`config.mk`:
```
export PLATFORM = asap7
export DESIGN_NAME = axis_frame_arbiter
export DESIGN_NICKNAME = d
export VERILOG_FILES = /design/src/rtl/axis_frame_arbiter.sv
export SDC_FILE = /design/constraint.sdc
export NUM_CORES = 1
export LEC_CHECK = 0
export ABC_AREA = 1
export BUFFER_PORTS_ARGS = -buffer_cell BUFx4_ASAP7_75t_R
export CAP_MARGIN = 20
export CORE_MARGIN = 1
export CORE_UTILIZATION = 46
export CORNER = TC
export CTS_CLUSTER_SIZE = 40
export DETAILED_ROUTE_END_ITERATION = 16
export PLACE_DENSITY = 0.85
export SYNTH_ARGS = -nofsm -noshare
export SYNTH_HDL_FRONTEND = slang
export SYNTH_SLANG_ARGS = --single-unit
```
`constraint.sdc`:
```
# times in ps, capacitances in fF
create_clock -name s_axis_video_aclk -period 235 [get_ports s_axis_video_aclk]
set_input_delay 23.5 -clock s_axis_video_aclk [delete_from_list [all_inputs] [get_ports s_axis_video_aclk]]
set_output_delay 23.5 -clock s_axis_video_aclk [all_outputs]
set_load 5 [all_outputs]
```
`src/rtl/axis_frame_arbiter.sv`:
```
// axis_frame_arbiter: two-source AXI4-Stream video arbiter that forwards whole
// frames only, with round-robin choice on simultaneous SOF and a single
// registered output stage.
// Optional: define AXIS_FRAME_ARBITER_CHECK_EN to add the sticky frame_err
// output that flags malformed line/frame structure from the owning source.
module axis_frame_arbiter #(
   parameter int IMG_W = 64,
   parameter int IMG_H = 64
) (
   input  logic        s_axis_video_aclk,
   input  logic        rst,
   input  logic [23:0] VIDEO_IN0_tdata,
   input  logic        VIDEO_IN0_tuser,
   input  logic        VIDEO_IN0_tlast,
   input  logic        VIDEO_IN0_tvalid,
   output logic        VIDEO_IN0_tready,
   input  logic [23:0] VIDEO_IN1_tdata,
   input  logic        VIDEO_IN1_tuser,
   input  logic        VIDEO_IN1_tlast,
   input  logic        VIDEO_IN1_tvalid,
   output logic        VIDEO_IN1_tready,
   output logic [23:0] VIDEO_OUT_tdata,
   output logic        VIDEO_OUT_tuser,
   output logic        VIDEO_OUT_tlast,
   output logic        VIDEO_OUT_tvalid,
   input  logic        VIDEO_OUT_tready,
   output logic [1:0]  grant
`ifdef AXIS_FRAME_ARBITER_CHECK_EN
   ,
   output logic        frame_err
`endif
);

   localparam int CW = (IMG_W > 1) ? $clog2(IMG_W) : 1;
   localparam int RW = (IMG_H > 1) ? $clog2(IMG_H) : 1;
   localparam logic [CW-1:0] COL_LAST = CW'(IMG_W - 1);
   localparam logic [RW-1:0] ROW_LAST = RW'(IMG_H - 1);

   typedef enum logic [1:0] {IDLE, OWN0, OWN1} state_t;

   state_t        state;
   logic          pref1;      // 1: source 1 wins the next simultaneous SOF
   logic [CW-1:0] col;
   logic [RW-1:0] row;

   logic          out_free;
   logic          sof0, sof1, win0, win1;
   logic          fwd, sel1;
   logic [23:0]   in_data;
   logic          in_user, in_last;
   logic [CW-1:0] col_e;
   logic [RW-1:0] row_e;
   logic          eof;

   // Handshake steering: the output slot is free when empty or draining this
   // cycle. In IDLE a losing SOF is held off (tready low) so its frame is not
   // lost; IDLE also waits on a free slot so a stalled EOL beat is never
   // overwritten by the next SOF.
   always_comb begin
      out_free         = !VIDEO_OUT_tvalid | VIDEO_OUT_tready;
      sof0             = VIDEO_IN0_tvalid & VIDEO_IN0_tuser;
      sof1             = VIDEO_IN1_tvalid & VIDEO_IN1_tuser;
      win0             = sof0 & (!sof1 | !pref1);
      win1             = sof1 & (!sof0 | pref1);
      VIDEO_IN0_tready = 1'b0;
      VIDEO_IN1_tready = 1'b0;
      fwd              = 1'b0;
      sel1             = 1'b0;
      if (!rst) begin
         case (state)
            IDLE: begin
               VIDEO_IN0_tready = out_free & !win1;
               VIDEO_IN1_tready = out_free & !win0;
               sel1             = win1;
               fwd              = out_free & (win0 | win1);
            end
            OWN0: begin
               VIDEO_IN0_tready = out_free;
               fwd              = VIDEO_IN0_tvalid & out_free;
            end
            OWN1: begin
               VIDEO_IN1_tready = out_free;
               sel1             = 1'b1;
               fwd              = VIDEO_IN1_tvalid & out_free;
            end
            default: ;
         endcase
      end
      in_data = sel1 ? VIDEO_IN1_tdata : VIDEO_IN0_tdata;
      in_user = sel1 ? VIDEO_IN1_tuser : VIDEO_IN0_tuser;
      in_last = sel1 ? VIDEO_IN1_tlast : VIDEO_IN0_tlast;
      // An SOF beat is pixel (0,0) regardless of where the counters stood.
      col_e   = in_user ? '0 : col;
      row_e   = in_user ? '0 : row;
      eof     = in_last & (row_e == ROW_LAST);
   end

   // Ownership FSM, position counters, round-robin pointer and output register.
   always_ff @(posedge s_axis_video_aclk) begin
      if (rst) begin
         state            <= IDLE;
         pref1            <= 1'b0;
         col              <= '0;
         row              <= '0;
         grant            <= 2'b00;
         VIDEO_OUT_tdata  <= '0;
         VIDEO_OUT_tuser  <= 1'b0;
         VIDEO_OUT_tlast  <= 1'b0;
         VIDEO_OUT_tvalid <= 1'b0;
      end else begin
         if (fwd) begin
            VIDEO_OUT_tdata  <= in_data;
            VIDEO_OUT_tuser  <= in_user;
            VIDEO_OUT_tlast  <= in_last;
            VIDEO_OUT_tvalid <= 1'b1;
         end else if (VIDEO_OUT_tready) begin
            VIDEO_OUT_tvalid <= 1'b0;
         end

         if (fwd) begin
            if (in_last) begin
               col <= '0;
               row <= (row_e == ROW_LAST) ? '0 : row_e + 1'b1;
            end else begin
               col <= (col_e == COL_LAST) ? '0 : col_e + 1'b1;
               row <= row_e;
            end

            if (eof) begin
               state <= IDLE;
               grant <= 2'b00;
            end else if (state == IDLE) begin
               state <= sel1 ? OWN1 : OWN0;
               grant <= sel1 ? 2'b10 : 2'b01;
            end

            if (state == IDLE) begin
               pref1 <= !sel1;
            end
         end
      end
   end

`ifdef AXIS_FRAME_ARBITER_CHECK_EN
   // Sticky structure check on every forwarded beat of the owning source.
   always_ff @(posedge s_axis_video_aclk) begin
      if (rst) begin
         frame_err <= 1'b0;
      end else if (fwd) begin
         if ((in_last && (col_e != COL_LAST)) ||
             (!in_last && (col_e == COL_LAST)) ||
             (in_user && (state != IDLE) && ((col != '0) || (row != '0)))) begin
            frame_err <= 1'b1;
         end
      end
   end
`endif

endmodule
```
==> metrics.cfg <==
[timing]
period_share = 1.152
slew_violations = 0
grt_setup_unrepaired = yes
clock.fmax_mhz = 3694
setup_ws_ps = -35.72
fin_crit_ps = 270.7
slew_headroom = 0.7240
setup-violations-final = 37
hold_viol = 0
skew_ps = 5.406
hold_ws_ps = 4.780
worst_pin_slew_ps = 88.31

[yosys]
synth_area_leaders = DFFHQNx1, OA21x2, NOR2x1, INVx1, AOI21x1
synthesis.area_um2 = 30.97
synth_top_area_share = 0.3390
synth_cell_type_count = 23
ys_ff_latch = 36
synth_cells = 263
synth_top_cell_by_area = DFFHQNx1
syn-mean-instance-area_um2 = 0.1177
yosysWarnings = 1
syn-num-nets = 320
ys_seq_area_frac = 0.3390

[detailed_routing]
dr.pass1.iters = 2
dr_total_vias = 2623
drc = 0
via_per_inst = 5.908
postRouteAntennaNets = 0
routedWlPerCell_um = 1.529
first_iter_violations = 18
drt_wl_total_um = 679

[outcome]
violations = setup timing
status = finished, violations left

[global_routing]
grt_usage = 0.08317
grt_pass1_vias = 2775
grt_max_degree = 31
grt_first_pass_wirelength_mm = 1.128
overflow = 0

[critical_path]
r2r_start = state[0]
reg2reg_depth = 8
timing.rr.end = VIDEO_OUT_tdata[16]
cp_max_fo = 11
reg2reg_setup_slack_ps = -36
cp-start-kind = register
critPathKind = reg2reg
worstPathRequired_ps = 275
crit_path_end_kind = register
crit_arrival_ps = 310

[floorplanning]
num_io_pins = 88
die_w_um = 10.20
die_y_um = 10.20
dieArea_um2 = 104.1
fp-row-count = 30
initial_core_util = 0.4689
core_um2 = 66.05

[final_layout]
final_common_cell = BUFx4
final_cell_area_um2 = 45.90
area_growth_pct = 48.21
layout.cells.non_filler = 444
fin_nets = 440
final_cell_mix = BUFx4, OA21x2, DFFHQNx1
antenna_cells = 0
postLayoutCoreUtil = 0.6949
drive_gt1_frac = 0.6302

[clocking]
root_buffer = BUFx2
cts-htree-levels = 2
ctsLongestPathBuffers = 2
tritoncts = built
numCtsBuffers = 5
clk_pin_slew_ps = 34
clock-sinks = 36
clk_latency_ps = 52

[hold_path]
hold_end = VIDEO_OUT_tvalid
whs_path_depth = 3
min_from = VIDEO_OUT_tready
min_path_type = in2reg

[placed_design]
io_buffers = 87
gp_congestion = 0.5334
dp.cells = 427
dp_hpwl_um = 537.3
dpl-instance-area_um2 = 43.71

[run]
max_cap_viol_count = 0

[pwr]
p_per_area_nw_per_um2 = 11210
p_leak_nw = 49.51
peakVddDrop_uv = 2832

[worst max-delay path by stage]
| stage | from | end | cells past startpoint |
|---|---|---|---|
| floorplan | state[0] | row[5] | 11 |
| global placement | VIDEO_IN0_tvalid | VIDEO_OUT_tdata[8] | 10 |
| detailed placement | state[0] | row[5] | 11 |
| CTS | state[0] | row[5] | 11 |
| global route | state[0] | row[5] | 11 |
| finish | state[0] | VIDEO_OUT_tdata[16] | 8 |
[layer usage]
layer	up-vias	track usage	routed length [um]
M3	156	0.1678	312
M6	0	0	0
M2	1328	0.1756	250
M5	0	0.02711	38
M1	1087	-	-
M7	-	0	0
M4	52	0.03526	77
[final cells by class]
class,count,area [um2]
fillers,377,20.15
multi-input cells,170,17.51
repair buffers,130,13.54
flip-flops and latches,36,10.50
inverters,40,1.968
well taps,60,1.750
clock buffers,8,0.6269
[repair_timing]
action / 4_1_cts / 5_1_grt
gates resized for setup: 19 / 6
hold buffers: 0 / 0
pin swaps: 12 / 11
endpoints found under the setup margin: 37 / 38
setup buffers: 5 / 3
gates cloned: 2 / 0
[cells by family (layout without fill, tap and decap cells)]
| logic type | Yosys count | in the layout | share of synthesized area |
|---|---|---|---|
| flip-flops | 36 | 36 | 0.3390 |
| buffers and inverters | 57 | 178 | 0.1078 |
| AO/OA/AOI/OAI | 104 | 104 | 0.3536 |
| AND/OR/NAND/NOR | 66 | 66 | 0.1996 |
[registers in the layout, indices dropped and copies added, names as in the netlist]
name              count
row                   6
state                 2
VIDEO_OUT_tdata      24
VIDEO_OUT_tuser       1
VIDEO_OUT_tvalid      1
pref1                 1
VIDEO_OUT_tlast       1
[cell usage after synthesis]
| cell | n |
|---|---|
| AND2x2 | 4 |
| AOI211x1 | 1 |
| AND3x1 | 1 |
| AOI21x1 | 10 |
| NAND3x1 | 1 |
| BUFx2 | 8 |
| INVx5 | 1 |
| OA211x2 | 2 |
| DFFHQNx1 | 36 |
| OAI21x1 | 10 |
| AO21x1 | 4 |
| BUFx3 | 7 |
| NAND2x1 | 12 |
| BUFx6f | 2 |
| NOR2x2 | 3 |
| OR4x1 | 1 |
| OR3x1 | 3 |
| INVx2 | 3 |
| OR2x2 | 3 |
| NOR2x1 | 36 |
| INVx1 | 36 |
| OA21x2 | 77 |
| NOR3x1 | 2 |
[critical path, stage by stage (launching register included)]
cell,delay [ps]
DFFHQNx1,59
BUFx6f,24
AOI21x1,11
OR3x1,40
NOR2x2,27
BUFx6f,29
OA21x2,24
OA21x2,21
OA21x2,20
[power by group]
group / leakage (nW) / switching, W / internal (W) / total, W
Clock: 0.614 / 0.0000581 / 0.0000377 / 0.0000958
Sequential: 7.99 / 0.00000876 / 0.000200 / 0.000209
Combinational: 40.9 / 0.0000944 / 0.000115 / 0.000210
Total: 49.5 / 0.000161 / 0.000353 / 0.000514
[metrics by stage]
step	total power (W)	setup WS (ps)	setup TNS (ps)
3_3_place_gp	0.0004130	-33.56	-1039
6_report	0.0005143	-35.72	-1101
2_1_floorplan	0.0003509	-38.23	-968.3
5_1_grt	0.0005291	-48.01	-1449
3_5_place_dp	0.0004149	-40.20	-1097
4_1_cts	0.0005148	-34.30	-1042
Power figures use the tool's default switching activity.
